<file path="config.mk">
export PLATFORM = asap7
export DESIGN_NAME = mips32_fetch_queue
export DESIGN_NICKNAME = d
export VERILOG_FILES = /design/src/rtl/mips32_fetch_queue.sv
export SDC_FILE = /design/constraint.sdc
export NUM_CORES = 1
export LEC_CHECK = 0
export BUFFER_PORTS_ARGS = -buffer_cell BUFx2_ASAP7_75t_R
export CAP_MARGIN = 0
export CORE_MARGIN = 1.5
export CORE_UTILIZATION = 30
export CORNER = TC
export CTS_CLUSTER_DIAMETER = 30
export DETAILED_ROUTE_END_ITERATION = 8
export SYNTH_ARGS = -nofsm -noshare
export SYNTH_HDL_FRONTEND = slang
export SYNTH_SLANG_ARGS = --single-unit
</file>
<file path="constraint.sdc">
# times in ps, capacitances in fF
create_clock -name clk1 -period 770 [get_ports clk1]
set_input_delay 115.5 -clock clk1 [delete_from_list [all_inputs] [get_ports clk1]]
set_output_delay 115.5 -clock clk1 [all_outputs]
set_load 0.5 [all_outputs]
</file>
<file path="src/rtl/mips32_fetch_queue.sv">
// mips32_fetch_queue: instruction fetch front end feeding decode through a show-ahead FIFO
module mips32_fetch_queue #(
  parameter int          DEPTH    = 4,
  parameter int          ADDR_W   = 10,
  parameter logic [31:0] RESET_PC = 32'd0
) (
  input  logic              clk1,
  input  logic              rst_n,
  output logic              imem_req,
  output logic [ADDR_W-1:0] imem_addr,
  input  logic [31:0]       imem_rdata,
  input  logic              redirect,
  input  logic [31:0]       redirect_pc,
  input  logic              halt,
  output logic              out_valid,
  output logic [31:0]       out_ir,
  output logic [31:0]       out_npc,
  input  logic              out_ready,
  output logic [31:0]       pc
);
  localparam int PW = $clog2(DEPTH);
  logic [31:0]   ir_mem  [DEPTH];
  logic [31:0]   npc_mem [DEPTH];
  logic [PW-1:0] wr_ptr, rd_ptr;
  logic [PW:0]   count;
  logic [31:0]   npc_q;
  logic          inflight, stopped;
  logic          hlt_ret, enq, deq;
  assign hlt_ret   = inflight & (imem_rdata[31:26] == 6'b111111);
  assign enq       = inflight & ~redirect;
  assign deq       = out_valid & out_ready & ~redirect;
  assign out_valid = (count != '0);
  assign out_ir    = ir_mem[rd_ptr];
  assign out_npc   = npc_mem[rd_ptr];
  assign imem_addr = pc[ADDR_W-1:0];
  // Issue only when a slot is guaranteed for the reply; an HLT coming back blocks the next request.
  assign imem_req  = rst_n & ~redirect & ~halt & ~stopped & ~hlt_ret &
                     ((count + {{PW{1'b0}}, inflight}) < (PW+1)'(DEPTH));
  // FIFO storage: returning word tagged with the NPC captured at issue time
  always_ff @(posedge clk1) begin
    if (enq) begin
      ir_mem[wr_ptr]  <= imem_rdata;
      npc_mem[wr_ptr] <= npc_q;
    end
  end
  // PC, in-flight tracking, HLT stop and FIFO bookkeeping; redirect flushes everything
  always_ff @(posedge clk1 or negedge rst_n) begin
    if (!rst_n) begin
      pc       <= RESET_PC;
      npc_q    <= '0;
      inflight <= 1'b0;
      stopped  <= 1'b0;
      count    <= '0;
      wr_ptr   <= '0;
      rd_ptr   <= '0;
    end else if (redirect) begin
      pc       <= redirect_pc;
      inflight <= 1'b0;
      stopped  <= 1'b0;
      count    <= '0;
      wr_ptr   <= '0;
      rd_ptr   <= '0;
    end else begin
      inflight <= imem_req;
      if (imem_req) begin
        pc    <= pc + 32'd1;
        npc_q <= pc + 32'd1;
      end
      if (hlt_ret) stopped <= 1'b1;
      if (enq) wr_ptr <= wr_ptr + 1'b1;
      if (deq) rd_ptr <= rd_ptr + 1'b1;
      count <= count + {{PW{1'b0}}, enq} - {{PW{1'b0}}, deq};
    end
  end
endmodule

</file>
==> impl_metrics.py, run 1 <==
metrics = {
    "status": {
        "run_status": "completed",
    },
    "drt": {
        "vias_per_cell": 7.062,
        "number_of_vias_after_detailed_routing": 15350,
        "drt-total-wl_um": 5113,
        "route.detailed.drc": 0,
        "wl_per_cell_um": 2.352,
        "drt_iter0_drc": 331,
        "firstDrtPassIters": 4,
        "number_of_nets_with_antenna_violations_after_routing": 0,
    },
    "place": {
        "post_place_cell_area_um2": 240.8,
        "gp_routability_congestion": 0.5288,
        "dp.final_hpwl_um": 3332,
        "io_buffers": 176,
        "post-place-cells": 2138,
        "pre_cts_ws_ps": 236.8,
    },
    "setup_path": {
        "worst_setup_path_end_kind": "output pin",
        "critical_path.top_delay_family": "flip-flops",
        "worst-path-max-fanout": 59,
        "cpMaxStageDelayCell": "DFFASRHQNx1",
        "critical_path_cell_by_cell": "BUFx6f -> NAND2x1 -> OA211x2 -> AO21x1 -> BUFx2",
        "worst_path_largest_cell_delay_ps": 156,
        "cp_num_buf_inv": 2,
        "worstSetupStartpointType": "flip-flop",
        "worstSetupPathType": "flip-flop to output pin",
        "required_ps": 655,
        "cp_data_arrival_time_ps": 457,
    },
    "synthesis": {
        "syn-mean-instance-area_um2": 0.1286,
        "syn-cell-area_um2": 224.7,
        "synthesis.instances": 1748,
        "ys_seq_elements": 329,
        "synth_flop_cell": "DFFHQNx1",
        "synth.top_cells.by_area": "DFFHQNx1 (33%), DFFASRHQNx1 (12%), AO21x1 (12%)",
        "yosysWarningCount": 1,
        "yosysSeqAreaShare": 0.4553,
        "netlist.area_leader.share": 0.3322,
        "synth_largest_area_cell": "DFFHQNx1",
        "synth.lib_cells_used.distinct": 34,
        "async_reset_ff_frac": 0.2219,
    },
    "clocking": {
        "cts_hold_repair.buffers": 0,
        "htree_levels": 1,
        "number_of_buffers_between_clock_root_and_the_deepest_sink": 3,
        "postCtsSetupRepairBufs": 0,
        "cts_buffers": 20,
        "path_clk_slew_ps": 21,
        "clock_sink_count": 329,
        "worst_skew_pair_later_pin_latency_ps": 95,
        "tritoncts_clock_tree": "built",
        "cts-resized-gates": 0,
        "clock_tree.root_cell": "BUFx8",
    },
    "sta": {
        "min_period_over_period": 0.7436,
        "rsz0062_at_grt": "false",
        "finalWorstPathRequiredPeriod_ps": 572.6,
        "worst_setup_margin_ps": 197.4,
        "report.final.hold_viol_count": 0,
        "totalNegativeSetupSlack_ps": 0,
        "setup_violations": 0,
        "timing.slew.headroom": 0.2738,
        "report.final.slew_viol_count": 0,
        "worst_clock_skew_ps": 10.57,
        "fmaxAchievable_mhz": 1746,
        "timing_worst_slew_pin_value_ps": 232.4,
        "hold-worst-slack_ps": 27.78,
    },
    "floorplanning": {
        "design.portCount": 177,
        "coreArea_um2": 737.7,
        "rows": 100,
        "floorplan.initialDensity": 0.3046,
        "die_w_um": 30.37,
        "fp.dieArea_um2": 922.3,
        "die_height_um": 30.37,
    },
    "worst_hold_path": {
        "min_path_type": "input port to asynchronous set/reset pin",
    },
    "power_and_ir_drop": {
        "power.static_leakage_nw": 214.3,
        "power.ir.vdd_worst_uv": 3562,
        "p_total_mw": 1.735,
        "p_per_area_nw_per_um2": 6959,
    },
    "finish": {
        "utilization": 0.3379,
        "layout.cell_area.non_filler_um2": 249.3,
        "fill_cells": 3417,
        "final_cell_mix": "AO21x1 (304), DFFHQNx1 (256), INVx1 (193)",
        "diode_insertion_count_for_antenna_repair": 0,
        "drive_above_1_share": 0.2746,
        "mostFrequentLayoutCell": "AO21x1",
        "layout-area-overhead-vs-synth_pct": 10.91,
        "layoutNonFillerInstCount": 2174,
        "fin_nets": 1979,
    },
    "grt": {
        "grt_start_max_net_pins": 97,
        "globalRoute.totalOverflow": 0,
        "wire_length_of_the_first_global_routing_pass_um": 7791,
        "first_global_vias": 13810,
        "grt_use_total": 0.06474,
    },
    "job": {
        "maxCapViolCount": 0,
    },
}
==> path summary, 6_finish.rpt <==
path / startpoint / depth (start not counted) / end / slack [ps]
setup / recovery: rd_ptr[0] / 5 / out_ir[12] / 197
setup reg to reg: pc[0] / 6 / pc[24] / 343
min in group clk1: redirect_pc[15] / 3 / pc[15] / 40
max in group asynchronous: rst_n / 2 / pc[22] / 598
hold reg to reg: npc_mem[1][30] / 1 / npc_mem[1][30] / 54
hold / removal: rst_n / 1 / pc[6] / 28
==> flip-flops by register name, indices dropped and copies added, names as in the netlist <==
| signal | count |
|---|---|
| count | 3 |
| pc | 32 |
| ir_mem | 128 |
| rd_ptr | 2 |
| npc_mem | 128 |
| stopped | 1 |
| wr_ptr | 2 |
| inflight | 1 |
| npc_q | 32 |
==> synth_stat cells (10+ instances only) <==
library cell  count
AND2x2           89
AND3x1           47
AO21x1          304
AO221x1          10
AO32x1           10
AOI21x1          47
BUFx2           129
DFFASRHQNx1      73
DFFHQNx1        256
INVx1           195
NAND2x1         178
NOR2x1          148
OA211x2          66
OA21x2          104
OR3x1            20
OR4x1            13
XNOR2x2          17
==> layer usage <==
metal	up-vias	global-route usage	wire length, um
M1	5956	-	-
M4	91	0.02280	501
M6	0	0	0
M5	0	0.009685	104
M2	8480	0.1651	2251
M3	826	0.1201	2255
M7	-	0	0
==> area by class of cell <==
cell class                      instances  area [um^2]  area share
Clock buffer                           27        7.086     0.02843
Clock inverter                          9        1.414    0.005674
Inverter                              195        8.558     0.03434
Multi-Input combinational cell       1090        104.0      0.4173
Sequential cell                       329        102.3      0.4105
Tap cell                              251        7.319     0.02936
Tie cell                               73        3.193     0.01281
Timing Repair Buffer                  200        15.34     0.06153
==> power breakdown <==
part,internal [mW],switching [mW]
logic,0.314,0.256
registers,0.677,0.0946
clock network,0.201,0.192
==> cell families after synthesis <==
kind of cell / count (synthesis) / share of synthesized area
other: 1 / 0.0001946
xor gates and xnor gates: 22 / 0.01583
buffers and inverters: 328 / 0.08161
AOI/OAI and AO/OA: 557 / 0.2458
adders and majority gates: 1 / 0.0009083
and+or+nand+nor: 510 / 0.2003
DFF: 329 / 0.4553
Note: power is estimated with default switching activity, not from simulation.
==> run 2, diff against run 1 <==
- clock period: 770 -> 570 ps (I/O delays scaled with it)
==> run 2 against run 1 <==
Critical path type unchanged. Global-route usage about the same. Combinational power rose by 37%. Utilization grew 0.13 points. Largest cell class unchanged. Total power increased by 37%. First-iteration DRC count is 10% higher. Clock power up 43%. Register-to-register slack worse by 210 ps. Sequential share of layout area shrank 0.16 points.
==> impl_metrics.py, run 2 (synthesis results as in run 1) <==
metrics = {
    "power_and_ir_drop": {
        "swShare": 0.3038,
        "p_per_area_nw_per_um2": 9519,
        "power.switching_mw": 0.7236,
        "clkPwrFrac": 0.237,
        "seq_power_share": 0.435,
        "comb_power_share": 0.329,
        "power.internal_mw": 1.658,
        "p_total_mw": 2.382,
        "power.ir.vdd_worst_uv": 4352,
        "power.static_leakage_nw": 217.1,
    },
    "drt": {
        "drt_iter0_drc": 365,
        "route.detailed.drc": 0,
        "number_of_vias_after_detailed_routing": 15350,
        "number_of_nets_with_antenna_violations_after_routing": 0,
        "vias_per_cell": 7.062,
        "drt-total-wl_um": 5114,
        "firstDrtPassIters": 4,
        "wl_per_cell_um": 2.353,
    },
    "grt": {
        "grt_start_max_net_pins": 125,
        "gr-max-usage-layer": "M2",
        "global_route.usage.m2": 0.1634,
        "first_global_vias": 13880,
        "grt_use_total": 0.06456,
        "wire_length_of_the_first_global_routing_pass_um": 7774,
        "use_m3": 0.1207,
        "globalRoute.totalOverflow": 0,
        "groute.layer.m4.usage": 0.01962,
    },
    "sta": {
        "setup_violations": 0,
        "totalNegativeSetupSlack_ps": 0,
        "worst_clock_skew_ps": 9.948,
        "rsz0062_at_grt": "false",
        "fmaxAchievable_mhz": 1997,
        "timing_worst_slew_pin_value_ps": 273.5,
        "finalWorstPathRequiredPeriod_ps": 500.9,
        "report.final.hold_viol_count": 0,
        "timing.slew.headroom": 0.1452,
        "report.final.slew_viol_count": 0,
        "min_period_over_period": 0.8787,
    },
    "finish": {
        "diode_insertion_count_for_antenna_repair": 0,
        "layout.cell_area.non_filler_um2": 250.2,
        "fin_nets": 1978,
        "mostFrequentLayoutCell": "AO21x1",
        "layout-area-overhead-vs-synth_pct": 11.34,
        "drive_above_1_share": 0.2742,
        "layoutNonFillerInstCount": 2173,
        "largest_regs": "ir_mem: 128 flops, npc_mem: 128 flops",
        "final_cell_mix": "AO21x1 (304), DFFHQNx1 (256), INVx1 (193)",
    },
    "floorplanning": {
        "rows": 100,
        "design.portCount": 177,
        "die_w_um": 30.37,
        "die_height_um": 30.37,
        "coreArea_um2": 737.7,
        "floorplan.initialDensity": 0.3046,
        "fp.dieArea_um2": 922.3,
    },
    "place": {
        "post_place_cell_area_um2": 240.7,
        "dp.final_hpwl_um": 3312,
        "io_buffers": 176,
        "gp_routability_congestion": 0.5399,
        "post-place-cells": 2135,
    },
    "clocking": {
        "cts_hold_repair.buffers": 0,
        "path_clk_slew_ps": 17,
        "cts_buffers": 21,
        "worst_skew_pair_later_pin_latency_ps": 94,
        "clock_sink_count": 329,
        "tritoncts_clock_tree": "built",
        "postCtsSetupRepairBufs": 0,
        "cts-resized-gates": 0,
        "number_of_buffers_between_clock_root_and_the_deepest_sink": 3,
        "htree_levels": 1,
        "clock_tree.root_cell": "BUFx8",
    },
    "setup_path": {
        "worstSetupStartpointType": "flip-flop",
        "worstSetupPathType": "flip-flop to output pin",
        "required_ps": 485,
        "worst_setup_path_end_kind": "output pin",
        "cp_data_arrival_time_ps": 415,
        "worst-path-max-fanout": 88,
    },
    "status": {
        "run_status": "completed",
    },
    "worst_hold_path": {
        "min_path_type": "input port to flip-flop",
    },
    "job": {
        "maxCapViolCount": 0,
    },
}
==> run 2: changes by cell type in the layout (fill, tap and decap cells not counted), sizes merged <==
| cell | previous run | this run |
|---|---|---|
| INV | 202 | 198 |
| CKINVDC | 2 | 1 |
| BUF | 227 | 231 |
==> run 2: worst paths after layout <==
check,from,end,slack [ps],depth (start not counted)
worst max register to register,inflight,pc[9],128,7
max in group asynchronous,rst_n,pc[27],457,2
worst min register to register,npc_mem[1][11],npc_mem[1][11],54,1
min in group asynchronous,rst_n,npc_q[5],47,2
worst min-delay path,redirect_pc[15],pc[15],9,3
worst max-delay path,rd_ptr[0],out_ir[4],69,5
==> run 2: routing by layer <==
metal	wire length [um]	up-vias
M1	-	5955
M2	2215	8515
M3	2265	767
M4	493	105
M5	139	4
M6	0	0
M7	0	-
==> run 2: power groups by stage <==
stage,clock (mW),sequential [mW],combinational [mW]
6_report,0.563,1.04,0.783
5_1_grt,0.592,1.04,0.835
3_3_place_gp,0,1.06,0.782
4_1_cts,0.573,1.04,0.791
3_5_place_dp,0,1.06,0.787
2_1_floorplan,0,1.04,0.574
==> run 2: worst max-delay path: stages, from the launching register on <==
cell	delay, ps
DFFASRHQNx1	73
BUFx10	40
BUFx24	45
OA211x2	64
AO21x1	25
BUFx2	21
==> run 2: final cells by class <==
type	instances	area (um^2)
inverter	195	8.558
tap	251	7.319
fill	3380	487.5
timing repair buffer	198	15.75
sequential	329	102.3
multi-input combinational	1090	104.0
clock buffer	33	8.471
tie	73	3.193
clock inverter	4	0.5832
==> run 2: through the flow <==
stage / util / setup slack [ps] / hold WS, ps
6_report: 0.3392 / 69.12 / 9.255
5_1_grt: 0.3392 / 56.51 / 6.484
4_1_cts: 0.3386 / 82.39 / 3.709
3_5_place_dp: 0.3263 / 142.7 / 54.89
3_3_place_gp: 0.3263 / 141.9 / 54.36
2_1_floorplan: - / 221.3 / 53.39
==> run 3, diff against run 2 <==
==> constraint.sdc (replaced) <==
# times in ps, capacitances in fF
create_clock -name clk1 -period 533 [get_ports clk1]
set_input_delay 53.3 -clock clk1 [delete_from_list [all_inputs] [get_ports clk1]]
set_output_delay 53.3 -clock clk1 [all_outputs]
set_load 0.5 [all_outputs]
==> run 3 against run 2 <==
The flow now finishes with violations (slew limit). Clock skew is 0.16 ps higher. Via count increased by 3.5%. Non-clock buffer count increased by 106. Global-route usage increased by 0.095 points. Critical path depth down 1. Setup slack lost 31 ps. Combinational power is 8.4% higher. Critical endpoint is now out_npc[9]. Cell count increased by 4.9%. Sequential share of layout area is 1.2 points lower. Sequential power increased by 7%. Largest cell class unchanged.
==> impl_metrics.py, run 3 (synthesis results as in run 1) <==
metrics = {
    "setup_path": {
        "r2r.worst_path.cells": 6,
        "required_ps": 480,
        "timing.reg2reg.setup_slack_ps": 124,
        "worstSetupPathType": "flip-flop to output pin",
        "worstSetupStartpointType": "flip-flop",
        "cpMaxStageDelayCell": "OA211x2",
        "worst_path_largest_cell_delay_ps": 86,
        "worst-path-max-fanout": 124,
        "cp_num_buf_inv": 2,
        "worstReg2RegStart": "pc[0]",
        "worst_setup_path_end_kind": "output pin",
        "regToRegEndpoint": "pc[24]",
        "critical_path_cell_by_cell": "BUFx10 -> OA211x2 -> AO21x1 -> BUFx2",
        "critical_path.top_delay_family": "compound AO/OA/AOI/OAI gates",
        "cp_data_arrival_time_ps": 441,
    },
    "sta": {
        "timing.slew.headroom": -0.007493,
        "fmaxAchievable_mhz": 2022,
        "report.final.slew_viol_count": 13,
        "totalNegativeSetupSlack_ps": 0,
        "worst_clock_skew_ps": 10.11,
        "min_period_over_period": 0.9278,
        "rsz0062_at_grt": "false",
        "finalWorstPathRequiredPeriod_ps": 494.5,
        "setup_violations": 0,
        "timing_worst_slew_pin_value_ps": 322.4,
        "report.final.hold_viol_count": 0,
    },
    "clocking": {
        "worst_skew_pair_later_pin_latency_ps": 94,
        "clock_tree.root_cell": "BUFx8",
        "tritoncts_clock_tree": "built",
        "number_of_buffers_between_clock_root_and_the_deepest_sink": 3,
        "cts_buffers": 21,
        "path_clk_slew_ps": 17,
        "htree_levels": 1,
        "clock_sink_count": 329,
        "postCtsSetupRepairBufs": 0,
    },
    "floorplanning": {
        "coreArea_um2": 737.7,
        "floorplan.initialDensity": 0.3046,
        "die_w_um": 30.37,
        "fp.dieArea_um2": 922.3,
        "design.portCount": 177,
        "rows": 100,
        "die_height_um": 30.37,
    },
    "grt": {
        "grt_start_max_net_pins": 125,
        "grt_use_total": 0.06551,
        "wire_length_of_the_first_global_routing_pass_um": 7938,
        "globalRoute.totalOverflow": 0,
        "first_global_vias": 14500,
    },
    "finish": {
        "layout.cell_area.non_filler_um2": 257.5,
        "layout-area-overhead-vs-synth_pct": 14.58,
        "fin_nets": 2084,
        "final_cell_mix": "AO21x1 (304), BUFx2 (282), DFFHQNx1 (256)",
        "fill_cells": 3388,
        "diode_insertion_count_for_antenna_repair": 0,
        "drive_above_1_share": 0.3121,
        "mostFrequentLayoutCell": "AO21x1",
        "largest_regs": "ir_mem: 128 flops, npc_mem: 128 flops",
    },
    "place": {
        "gp_routability_congestion": 0.5343,
        "post_place_cell_area_um2": 240.7,
        "dp.final_hpwl_um": 3299,
        "io_buffers": 176,
    },
    "status": {
        "run_status": "finished with violations",
        "failed_checks": "slew limit",
    },
    "drt": {
        "vias_per_cell": 6.968,
        "number_of_nets_with_antenna_violations_after_routing": 0,
        "route.detailed.drc": 0,
        "firstDrtPassIters": 4,
        "drt-total-wl_um": 5198,
        "wl_per_cell_um": 2.281,
        "number_of_vias_after_detailed_routing": 15880,
        "drt_iter0_drc": 445,
    },
    "job": {
        "maxCapViolCount": 0,
    },
    "worst_hold_path": {
        "min_path_type": "input port to flip-flop",
        "worst_min_delay_path_endpoint": "ir_mem[1][12]",
        "min-delay-start": "imem_rdata[12]",
        "worstHoldPathCells": 3,
    },
    "power_and_ir_drop": {
        "power.ir.vdd_worst_uv": 4876,
        "p_per_area_nw_per_um2": 9923,
        "power.static_leakage_nw": 222.7,
    },
}
## run 3: cell types whose count changed in the layout (fill, tap and decap cells not counted), sizes merged
cell	before	now
BUF	231	331
CKINVDC	1	2
INV	198	203
## run 3: worst max-delay path by stage
| stage | from | to | cells after the start |
|---|---|---|---|
| CTS | inflight | imem_req | 6 |
| finish | rd_ptr[0] | out_npc[9] | 4 |
| global placement | pc[0] | pc[24] | 6 |
| global route | rd_ptr[1] | out_ir[0] | 4 |
| floorplan | pc[0] | pc[24] | 7 |
| detailed placement | pc[0] | pc[24] | 6 |
## run 3: repair_timing
item / CTS / global route
hold buffers: 101 / 4
resized for setup: 0 / 0
endpoints found under the hold margin: 158 / 4
## run 3: power by group
group | internal (mW) | total [mW] | switching, mW
sequential | 0.978 | 1.11 | 0.129
combinational | 0.468 | 0.849 | 0.381
clock | 0.315 | 0.598 | 0.283
## run 3: worst register-to-register path, stage delays in order (launching register included)
cell and delay (ps):
DFFASRHQNx1 81, OR5x1 85, OR5x1 82, OR4x1 54, OA21x2 28, OR3x1 37
AOI22x1 18
## run 3: layout make-up
class / instances / area (um^2) / area share
Multi-Input combinational cell: 1090 / 104.0 / 0.4040
Sequential cell: 329 / 102.3 / 0.3973
Timing Repair Buffer: 304 / 22.96 / 0.08917
Inverter: 195 / 8.558 / 0.03324
Clock buffer: 27 / 7.625 / 0.02961
Tap cell: 251 / 7.319 / 0.02842
Tie cell: 73 / 3.193 / 0.01240
Clock inverter: 10 / 1.502 / 0.005832
## run 3: per-stage QoR
step           std cells  hold WS [ps]  setup slack, ps  power, mW  utilization
2_1_floorplan       1820         32.14            188.5      1.725            -
3_3_place_gp        2137         54.43            137.8      1.963       0.3263
3_5_place_dp        2137         54.82            133.3      1.972       0.3263
4_1_cts             2275        0.1011            73.35      2.573       0.3487
5_1_grt             2279        0.2871            57.09      2.647       0.3491
6_report            2279         4.081            38.46      2.555       0.3491
## run 3: per-layer routing
layer  vias to the layer above  wire (um)  track usage
M7                           -          0            0
M6                           0          0            0
M5                           0        104     0.009856
M4                          92        463      0.01817
M3                         793       2357       0.1262
M2                        8828       2273       0.1659
M1                        6167          -            -
